File: src/rtl/main_fsm.sv
// HUB75 1/16-scan controller for a 32x32 panel: shifts, blanks, latches and lights
// each row pair while generating the fixed crane-game frame from the scan counters.
module main_fsm #(
    parameter int unsigned COLS      = 32,
    parameter int unsigned ON_CYCLES = 64,
    parameter int unsigned CLAW_COL  = 16
) (
    input  logic       slowClk1,
    input  logic       reset,
    input  logic       en,
    output logic [3:0] row_out,
    output logic [2:0] rgb0,
    output logic [2:0] rgb1,
    output logic       clk_out,
    output logic       latch,
    output logic       oe
);

    localparam int unsigned COL_W = $clog2(COLS);
    localparam int unsigned ON_W  = $clog2(ON_CYCLES + 1);

    localparam logic [2:0] IDLE    = 3'd0;
    localparam logic [2:0] SHIFT   = 3'd1;
    localparam logic [2:0] BLANK   = 3'd2;
    localparam logic [2:0] LATCH   = 3'd3;
    localparam logic [2:0] DISPLAY = 3'd4;

    localparam logic [COL_W-1:0] LAST_COL = COL_W'(COLS - 1);
    localparam logic [COL_W-1:0] CLAW     = COL_W'(CLAW_COL);
    localparam logic [ON_W-1:0]  LAST_ON  = ON_W'(ON_CYCLES - 1);

    logic [2:0]       state, state_n;
    logic [3:0]       row, row_n;
    logic [COL_W-1:0] col, col_n;
    logic             phase, phase_n;
    logic [ON_W-1:0]  on_cnt, on_cnt_n;

    logic [3:0] row_out_n;
    logic [2:0] rgb0_n, rgb1_n;
    logic       clk_out_n, latch_n, oe_n;

    // Upper half: green claw line below row 0, blue border on top row and side columns
    function automatic logic [2:0] pix_top(input logic [3:0] r, input logic [COL_W-1:0] c);
        logic [2:0] p;
        p = 3'b000;
        if (c == CLAW && r != 4'd0) begin
            p = 3'b010;
        end else if (r == 4'd0 || c == '0 || c == LAST_COL) begin
            p = 3'b001;
        end
        return p;
    endfunction

    // Lower half: red border on the bottom row and side columns
    function automatic logic [2:0] pix_bot(input logic [3:0] r, input logic [COL_W-1:0] c);
        logic [2:0] p;
        p = 3'b000;
        if (r == 4'd15 || c == '0 || c == LAST_COL) begin
            p = 3'b100;
        end
        return p;
    endfunction

    // Next-state and next-output logic; outputs are derived from the next state so
    // the registered outputs always describe the state being entered.
    always_comb begin
        state_n   = state;
        row_n     = row;
        col_n     = col;
        phase_n   = phase;
        on_cnt_n  = on_cnt;
        row_out_n = row_out;
        rgb0_n    = 3'b000;
        rgb1_n    = 3'b000;
        clk_out_n = 1'b0;
        latch_n   = 1'b0;
        oe_n      = 1'b1;

        if (state != IDLE && !en) begin
            state_n  = IDLE;
            row_n    = 4'd0;
            col_n    = '0;
            phase_n  = 1'b0;
            on_cnt_n = '0;
        end else begin
            case (state)
                IDLE: begin
                    if (en) begin
                        state_n = SHIFT;
                        col_n   = '0;
                        phase_n = 1'b0;
                    end
                end
                SHIFT: begin
                    if (!phase) begin
                        phase_n = 1'b1;
                    end else if (col == LAST_COL) begin
                        state_n = BLANK;
                        phase_n = 1'b0;
                    end else begin
                        col_n   = col + COL_W'(1);
                        phase_n = 1'b0;
                    end
                end
                BLANK: begin
                    state_n = LATCH;
                end
                LATCH: begin
                    state_n  = DISPLAY;
                    on_cnt_n = '0;
                end
                DISPLAY: begin
                    if (on_cnt == LAST_ON) begin
                        state_n  = SHIFT;
                        row_n    = row + 4'd1;
                        col_n    = '0;
                        phase_n  = 1'b0;
                        on_cnt_n = '0;
                    end else begin
                        on_cnt_n = on_cnt + ON_W'(1);
                    end
                end
                default: begin
                    state_n = IDLE;
                end
            endcase
        end

        case (state_n)
            SHIFT: begin
                clk_out_n = phase_n;
                rgb0_n    = pix_top(row_n, col_n);
                rgb1_n    = pix_bot(row_n, col_n);
            end
            BLANK: begin
                row_out_n = row_n;
            end
            LATCH: begin
                latch_n = 1'b1;
            end
            DISPLAY: begin
                oe_n = 1'b0;
            end
            default: begin
            end
        endcase
    end

    always_ff @(posedge slowClk1 or negedge reset) begin
        if (!reset) begin
            state   <= IDLE;
            row     <= 4'd0;
            col     <= '0;
            phase   <= 1'b0;
            on_cnt  <= '0;
            row_out <= 4'd0;
            rgb0    <= 3'b000;
            rgb1    <= 3'b000;
            clk_out <= 1'b0;
            latch   <= 1'b0;
            oe      <= 1'b1;
        end else begin
            state   <= state_n;
            row     <= row_n;
            col     <= col_n;
            phase   <= phase_n;
            on_cnt  <= on_cnt_n;
            row_out <= row_out_n;
            rgb0    <= rgb0_n;
            rgb1    <= rgb1_n;
            clk_out <= clk_out_n;
            latch   <= latch_n;
            oe      <= oe_n;
        end
    end

endmodule

File: config.mk
export PLATFORM = asap7
export DESIGN_NAME = main_fsm
export DESIGN_NICKNAME = d
export VERILOG_FILES = /design/src/rtl/main_fsm.sv
export SDC_FILE = /design/constraint.sdc
export NUM_CORES = 1
export LEC_CHECK = 0
export ABC_AREA = 1
export BUFFER_PORTS_ARGS = -buffer_cell BUFx2_ASAP7_75t_R
export CAP_MARGIN = 40
export CELL_PAD_IN_SITES_DETAIL_PLACEMENT = 2
export CELL_PAD_IN_SITES_GLOBAL_PLACEMENT = 2
export CORE_UTILIZATION = 35
export CORNER = TC
export DETAILED_ROUTE_END_ITERATION = 7
export GPL_ROUTABILITY_DRIVEN = 0
export GPL_TIMING_DRIVEN = 0
export PLACE_DENSITY_LB_ADDON = 0.1
export SETUP_SLACK_MARGIN = 30.0
export SYNTH_ARGS = -nofsm -noshare
export SYNTH_HDL_FRONTEND = slang
export SYNTH_SLANG_ARGS = --single-unit
File: constraint.sdc
# times in ps, capacitances in fF
create_clock -name slowClk1 -period 460 [get_ports slowClk1]
set_clock_uncertainty 10 [all_clocks]
set_input_delay 92 -clock slowClk1 [delete_from_list [all_inputs] [get_ports slowClk1]]
set_output_delay 92 -clock slowClk1 [all_outputs]
set_load 1 [all_outputs]
==> results of run 1 <==
==> cells by family after synthesis <==
logic type | after synthesis | synth area share
AOI/OAI and AO/OA | 44 | 0.174
xor gates and xnor gates | 2 | 0.0117
DFF | 30 | 0.415
buffers and inverters | 50 | 0.0942
and+or+nand+nor | 82 | 0.302
other | 2 | 0.00319
==> routing by layer <==
layer / vias up / global-route usage
M7: - / 0
M6: 0 / 0
M5: 0 / 0.0160
M4: 13 / 0.0150
M3: 38 / 0.117
M2: 997 / 0.116
M1: 705 / -
==> synth_stat cells, types with 3 or more instances <==
cell type | number | share of area
DFFASRHQNx1 | 30 | 0.42
AOI21x1 | 12 | 0.051
NAND2x1 | 22 | 0.070
AND3x1 | 3 | 0.0096
NOR3x1 | 3 | 0.018
NAND2x2 | 3 | 0.016
NAND3x1 | 4 | 0.023
INVx2 | 3 | 0.0064
BUFx2 | 4 | 0.011
AND2x2 | 7 | 0.022
INVx1 | 40 | 0.064
AO21x1 | 12 | 0.038
NOR2x2 | 6 | 0.032
NOR2x1 | 31 | 0.099
OAI21x1 | 12 | 0.051
AO32x1 | 3 | 0.013
OA21x2 | 4 | 0.015
==> metrics by stage <==
stage          power, uW  std cells
2_1_floorplan        159        241
3_3_place_gp         173        316
3_5_place_dp         173        316
4_1_cts              230        324
5_1_grt              236        324
6_report             227        324
==> layout make-up <==
type                       count  area [um2]  share of cell area
buffer                         6       0.583              0.0181
clock buffer                   8       0.816              0.0253
inverter                      44        2.00              0.0620
multi-input combinational    128        13.3               0.414
sequential                    30        11.4               0.353
tap                           64        1.87              0.0579
tie                           33        1.44              0.0448
timing repair buffer          11       0.802              0.0249
==> flip-flops by register name (all words and copies together), names as in the netlist <==
signal,flops
oe,1
col,5
row_out,4
clk_out,1
rgb0,2
rgb1,1
latch,1
state,3
phase,1
on_cnt,7
row,4
==> worst paths after layout <==
kind	start	endpoint	slack [ps]	cells past startpoint
worst max-delay path	state[2]	on_cnt[5]	112	10
worst min-delay path	reset	col[0]	51	1
worst max register to register	state[2]	on_cnt[5]	112	10
worst min register to register	on_cnt[6]	on_cnt[6]	63	2
max in group asynchronous	reset	oe	323	1
min in group slowClk1	on_cnt[6]	on_cnt[6]	63	2
==> power by group <==
| part | switching, uW | leakage [uW] | internal, uW |
|---|---|---|---|
| Clock | 26.2 | 0.000955 | 29.4 |
| Combinational | 65.6 | 0.0165 | 35.9 |
| Sequential | 6.09 | 0.00471 | 63.3 |
==> worst max-delay path, cell delays in order, from the launching register on <==
cell	delay [ps]
DFFASRHQNx1	85
INVx1	29
NOR2x2	24
NOR2x2	23
INVx3	13
BUFx6f	25
AND3x1	42
AO21x1	25
INVx1	16
OAI21x1	12
OA21x2	24
==> cells in the final DEF, fill, tap and decap left out, types with 4 or more instances in the layout <==
| cell | instances |
|---|---|
| NOR2x1 | 31 |
| INVx1 | 40 |
| NOR2x2 | 6 |
| OA21x2 | 4 |
| DFFASRHQNx1 | 30 |
| AO21x1 | 12 |
| AND2x2 | 7 |
| AOI21x1 | 12 |
| NAND2x1 | 22 |
| NAND3x1 | 4 |
| BUFx2 | 21 |
| OAI21x1 | 12 |
| TIEHIx1 | 30 |
==> key figures, run 1 <==
Outcome
  • Status: complete, no violations

Routing
  • DR WL/cell: 1.53 um
  • Via Count: 1,753
  • WL M2: 214 um
  • Pre-antenna DRT Iters: 3
  • DRC violations left: 0
  • M3 WL: 255 um
  • Via density: 5.41
  • WL M4: 15 um
  • Post-route ant nets: 0
  • WL final: 495 um
  • DRT iter0 DRCs: 50
  • Uppermost layer routed: M5

Final layout
  • Diode count: 0
  • Post-route cell area: 32.2 um2
  • Utilization after layout: 0.424
  • Synth-to-Final Area Change: 17.7%
  • Layout Nets: 262
  • # fillers: 510
  • Share of layout cells above drive strength 1: 0.200

Timing
  • Final setup vio count: 0
  • Setup TNS: 0 ps
  • Minimum clock period: 348 ps
  • Relative slew slack: 0.571
  • WHS: 50.9 ps
  • Setup ws final: 112 ps
  • Fmax: 2870 MHz
  • RSZ-0062 raised after global routing: false
  • Max Slew Vio Count: 0
  • Slew @ Worst Pin: 137 ps
  • Final hold vios: 0
  • Tcrit/Tclk final: 0.757

Logic synthesis
  • Number of synthesized register bits: 30
  • Yosys cell types: 25
  • Post-synthesis sequential area ratio: 0.415
  • Ys async rst share: 1.00
  • Ys Warns: 1
  • Synthesized area: 27.4 um2
  • Most common flop cell mapped by yosys: DFFASRHQNx1
  • Synth Instances: 210
  • Syn Area/Cell: 0.130 um2

Critical path
  • CP required: 484 ps
  • Worst Path Max Fanout: 10
  • CP arrival: 372 ps
  • WS Path Type: flip-flop to flip-flop
  • Critical Path End Type: flip-flop
  • CP Launch Type: flip-flop

Global routing
  • Largest net degree at the start of global routing: 31
  • GRT Util Overall: 0.0545
  • Grt total ovfl: 0
  • First-pass GRT wire length: 825 um
  • Vias in the first global route: 1,778

Clock tree
  • Clock buffer depth: 2
  • # Post-CTS Setup Buffers: 0
  • CTS Hold Buffers Added: 0
  • Post-cts resize count: 0
  • H-tree Lvls: 2
  • Clock buffer count from CTS: 5
  • Clock Latency Late Sink: 50 ps
  • Clk pin slew, worst setup/hold paths: 28 ps
  • CTS tree: built
  • Root Buffer: BUFx2
  • Clock sink total: 30

Die
  • Initial Util: 0.360
  • Die width: 10.8 um
  • Die area: 118 um2
  • Die H: 10.8 um
  • Core area: 76.0 um2
  • I/O pins: 16
  • Num rows: 32

Job
  • Max-cap violations: 0

Place
  • Post-detail-place hpwl: 397 um
  • Buffers on Ports: 11
  • Post-DP Area: 31.4 um2
  • Post-Place Worst Slack: 117 ps

Worst hold path
  • Hold crit path type: input port to asynchronous set/reset pin

Pwr
  • Lkg Pwr: 0.0222 uW
  • Worst IR drop on VDD: 1.47 mV
  • Pwr/cell area: 7030 nW/um2
Power figures use the tool's default switching activity.
==> run 2, diff against run 1 <==
clock period = 355 ps   (was 460 ps; I/O delays follow)
==> run 2 against run 1 <==
  * Register-to-register slack got worse by 76 ps
  * Sequential share of layout area is 1.8 points lower
  * Critical path depth is the same
  * Maximum frequency grew 9.0%
  * Combinational power is 43% higher
  * Critical path type unchanged
  * Via count increased by 2.8%
  * Sequential power rose by 30%
  * Count of clock-buffer cells in the layout unchanged
==> key figures, run 2 (synthesis gave the netlist of run 1 again) <==
Routing
  • Uppermost layer routed: M5
  • DRC violations left: 0
  • Via Count: 1,802
  • Via density: 5.30
  • Post-route ant nets: 0
  • DR WL/cell: 1.54 um
  • WL final: 523 um
  • Pre-antenna DRT Iters: 5
  • DRT iter0 DRCs: 41
  • WL M4: 17 um
  • M3 WL: 270 um
  • WL M2: 223 um

Timing
  • Final setup vio count: 0
  • RSZ-0062 raised after global routing: true
  • Fmax: 3130 MHz
  • Minimum clock period: 319 ps
  • Relative slew slack: 0.569
  • Final hold vios: 0
  • Tcrit/Tclk final: 0.899
  • Slew @ Worst Pin: 138 ps
  • Max Slew Vio Count: 0
  • Setup TNS: 0 ps

Die
  • Die width: 10.8 um
  • Core area: 76.0 um2
  • Initial Util: 0.360
  • Num rows: 32
  • Die H: 10.8 um
  • Die area: 118 um2
  • I/O pins: 16

Place
  • Post-detail-place hpwl: 397 um
  • Buffers on Ports: 11

Final layout
  • Layout Nets: 278
  • Most common cell after layout, fill and taps aside: INVx1
  • Utilization after layout: 0.447
  • Largest register FFs: 7
  • Commonest cells after routing, fill and taps aside: INVx1 (39), DFFASRHQNx1 (30), TIEHIx1 (30)
  • Diode count: 0
  • Largest reg by FF count: on_cnt
  • Largest regs: on_cnt (7), col (5)
  • Synth-to-Final Area Change: 24.1%
  • Share of layout cells above drive strength 1: 0.268

Pwr
  • Worst IR drop on VDD: 1.92 mV
  • Lkg Pwr: 0.0254 uW
  • Pwr/cell area: 9070 nW/um2

Clock tree
  • H-tree Lvls: 2
  • CTS tree: built
  • Clock buffer depth: 2
  • Clk pin slew, worst setup/hold paths: 28 ps
  • Clock sink total: 30
  • Clock buffer count from CTS: 5
  • Root Buffer: BUFx2
  • Clock Latency Late Sink: 51 ps

Worst hold path
  • Hold crit path type: input port to asynchronous set/reset pin

Job
  • Max-cap violations: 0

Critical path
  • CP arrival: 342 ps
  • CP Launch Type: flip-flop
  • Most used cell, CP: NOR2x1
  • Slowest CP cell: DFFASRHQNx1
  • Max incr delay on CP: 81 ps
  • Worst Path Max Fanout: 4
  • Critical Path End Type: flip-flop
  • CP cell instances: NAND2x1, NOR2x1, INVx2, AO21x1, NAND2x1, AND2x4, NAND2x2, NOR2x1, OAI21x1, NOR2x1
  • WS Path Type: flip-flop to flip-flop
  • CP required: 378 ps

Global routing
  • Grt total ovfl: 0
  • Largest net degree at the start of global routing: 31
  • Vias in the first global route: 1,867
  • First-pass GRT wire length: 866 um
  • GRT Util Overall: 0.0569

Outcome
  • Status: complete, no violations
## run 2: worst max-delay path: cells and delay by family (launching register included)
kind / cells / cell delay, ps
DFF: 1 / 81
buffers and inverters: 1 / 18
AOI/OAI and AO/OA: 2 / 40
and+or+nand+nor: 7 / 150
## run 2: metrics by stage
stage	power (uW)	hold slack, ps	instance area (um2)	std cells	setup slack (ps)
detailed placement	225	64.4	31.4	316	11.6
floorplan	206	34.3	28.7	241	38.7
global route	321	30.7	34.0	340	23.9
global placement	224	63.1	31.4	316	13.5
CTS	301	29.5	33.3	335	30.5
finish	308	30.6	34.0	340	35.7
## run 2: final timing paths
| check | startpoint | end | slack, ps | cells past startpoint |
|---|---|---|---|---|
| min | reset | col[0] | 31 | 1 |
| max in group asynchronous | reset | oe | 239 | 1 |
| max | state[1] | rgb0[1] | 36 | 10 |
| max reg2reg | state[1] | rgb0[1] | 36 | 10 |
| min reg2reg | on_cnt[6] | on_cnt[6] | 62 | 2 |
| min in group slowClk1 | en | on_cnt[1] | 46 | 2 |
## run 2: area by class of cell
class / count / area [um2]
tie: 33 / 1.44
fill: 515 / 42.1
timing repair buffer: 27 / 2.20
multi-input combinational: 128 / 13.7
clock buffer: 8 / 0.816
buffer: 6 / 0.583
tap: 64 / 1.87
sequential: 30 / 11.4
inverter: 44 / 2.01
## run 2: routing by layer
layer | GRT usage | vias up
M3 | 0.124 | 35
M5 | 0.0160 | 0
M1 | - | 737
M6 | 0 | 0
M4 | 0.0150 | 13
M7 | 0 | -
M2 | 0.120 | 1017
## run 2: power by group
part	total (uW)	internal, uW	switching [uW]	leakage [uW]
clock	72.4	38.1	34.2	0.000955
sequential	89.9	82.0	7.90	0.00471
combinational	146	56.3	89.7	0.0198
total	308	176	132	0.0254
## run 2: what timing repair did
action | CTS | global route
hold buffers | 0 | 0
endpoints found under the setup margin | 10 | 9
pin swaps | 3 | 6
resized for setup | 3 | 4
setup buffers | 11 | 5
==> run 3, diff against run 2 <==
CELL_PAD_IN_SITES_DETAIL_PLACEMENT = 1   (was 2)
CELL_PAD_IN_SITES_GLOBAL_PLACEMENT = 1   (was 2)
==> run 3 against run 2 <==
  * Count of clock-buffer cells in the layout shrank 1
  * Die area is the same
  * Wire length shrank 8.0%
  * Global-route usage shrank 0.43 points
  * Highest routed layer unchanged
  * Design area grew 0.60%
  * Utilization grew 0.27 points
  * Via count shrank 0.94%
  * Flip-flop and latch count is the same
  * Sequential power is essentially flat
  * Worst hold slack lost 3.7 ps
  * Final cell count is the same
  * Critical path type unchanged
  * Critical endpoint unchanged
==> key figures, run 3 (synthesis gave the netlist of run 1 again) <==
Outcome
  • Status: complete, no violations

Global routing
  • Largest net degree at the start of global routing: 31
  • Grt total ovfl: 0
  • First-pass GRT wire length: 803 um
  • GRT Util Overall: 0.0526
  • Vias in the first global route: 1,765

Routing
  • Pre-antenna DRT Iters: 3
  • Via Count: 1,785
  • Post-route ant nets: 0
  • WL final: 481 um
  • Via density: 5.25
  • DRT iter0 DRCs: 26
  • DRC violations left: 0
  • DR WL/cell: 1.41 um

Final layout
  • Layout Nets: 278
  • Largest reg by FF count: on_cnt
  • Synth-to-Final Area Change: 24.9%
  • Largest regs: on_cnt (7), col (5)
  • Commonest cells after routing, fill and taps aside: INVx1 (38), DFFASRHQNx1 (30), TIEHIx1 (30)
  • Share of layout cells above drive strength 1: 0.275
  • Largest register FFs: 7
  • Most common cell after layout, fill and taps aside: INVx1
  • Utilization after layout: 0.450
  • Post-route cell area: 34.2 um2
  • Diode count: 0

Die
  • Initial Util: 0.360
  • Die area: 118 um2
  • Core area: 76.0 um2
  • Die width: 10.8 um
  • Die H: 10.8 um
  • Num rows: 32
  • I/O pins: 16

Pwr
  • Combinational power share: 0.471
  • Net Sw Power: 135 uW
  • Pwr/cell area: 9060 nW/um2
  • Switch share: 0.435
  • Sequential share of power: 0.289
  • Worst IR drop on VDD: 2.29 mV
  • Lkg Pwr: 0.0259 uW
  • Clk network pwr share: 0.239
  • Internal power: 175 uW

Clock tree
  • H-tree Lvls: 2
  • Clock buffer count from CTS: 5
  • Clk pin slew, worst setup/hold paths: 33 ps
  • Clock sink total: 30
  • Root Buffer: BUFx2
  • Clock buffer depth: 2
  • Clock Latency Late Sink: 52 ps
  • CTS tree: built

Timing
  • Fmax: 3160 MHz
  • WHS: 26.8 ps
  • Max Slew Vio Count: 0
  • Final hold vios: 0
  • RSZ-0062 raised after global routing: true
  • Tcrit/Tclk final: 0.893
  • Final setup vio count: 0
  • Relative slew slack: 0.578
  • Minimum clock period: 317 ps
  • Setup TNS: 0 ps
  • Slew @ Worst Pin: 135 ps

Critical path
  • CP cell instances: NOR2x1, NAND2x1, NOR2x2, AND2x2, NAND2x1, NOR2x1, XOR2x2, NAND2x1, INVx2, OAI21x1, NOR2x1
  • CP arrival: 342 ps
  • CP required: 380 ps
  • CP Launch Type: flip-flop
  • WS Path Type: flip-flop to flip-flop
  • Slowest CP cell: DFFASRHQNx1
  • Beginning of the critical path: on_cnt[5]
  • Critical Path End Type: flip-flop
  • Worst R2R Start: on_cnt[5]
  • Worst Path Max Fanout: 4
  • Max incr delay on CP: 68 ps
  • Cell family with most CP delay: simple AND/OR/NAND/NOR gates
  • Critical path buffer and inverter count: 1

Worst hold path
  • Hold crit path type: input port to asynchronous set/reset pin

Place
  • Post-detail-place hpwl: 364 um
  • Buffers on Ports: 11
  • Post-DP Area: 31.4 um2

Job
  • Max-cap violations: 0
[run 3: layout make-up]
type / instances / area [um2]
inverters: 44 / 2.03
clock inverters: 1 / 0.0875
flip-flops and latches: 30 / 11.4
fillers: 535 / 41.9
repair buffers: 27 / 2.20
tie cells: 33 / 1.44
plain buffers: 6 / 0.700
multi-input cells: 128 / 13.7
clock buffers: 7 / 0.744
well taps: 64 / 1.87
[run 3: final timing paths]
kind / slack, ps / endpoint / depth (start not counted)
max: 38 / rgb0[1] / 11
min: 27 / col[2] / 1
max reg2reg: 38 / rgb0[1] / 11
min reg2reg: 63 / on_cnt[6] / 2
max in group asynchronous: 241 / oe / 1
min in group slowClk1: 44 / on_cnt[4] / 2
[run 3: per-stage QoR]
step	setup WS (ps)	std cells	power, uW
2_1_floorplan	38.7	241	206
3_3_place_gp	11.1	316	225
3_5_place_dp	10.4	316	224
4_1_cts	25.8	332	299
5_1_grt	24.4	340	323
6_report	38.1	340	310
[run 3: routing by layer]
layer  GRT usage  wire [um]  vias to the layer above
M1             -          -                      737
M2         0.115        199                      973
M3         0.108        242                       62
M4        0.0191         30                       13
M5        0.0139          9                        0
M6             0          0                        0
M7             0          0                        -
[run 3: worst register-to-register path, stage by stage, from the launching register on]
cell	delay, ps
DFFASRHQNx1	68
NOR2x1	21
NAND2x1	26
NOR2x2	24
AND2x2	31
NAND2x1	19
NOR2x1	15
XOR2x2	36
NAND2x1	14
INVx2	14
OAI21x1	12
NOR2x1	11
[run 3: repair_timing]
action	CTS	global route
hold buffers	0	0
pin swaps	2	9
setup endpoints to repair	10	9
resized for setup	4	6
setup buffers	8	8
[run 3: power groups by stage]
stage / logic, uW / registers [uW] / clock network, uW
global route: 154 / 90.2 / 78.6
finish: 146 / 89.6 / 74.1
floorplan: 115 / 90.9 / 0
CTS: 134 / 89.8 / 75.6
detailed placement: 132 / 92.2 / 0
global placement: 132 / 92.3 / 0
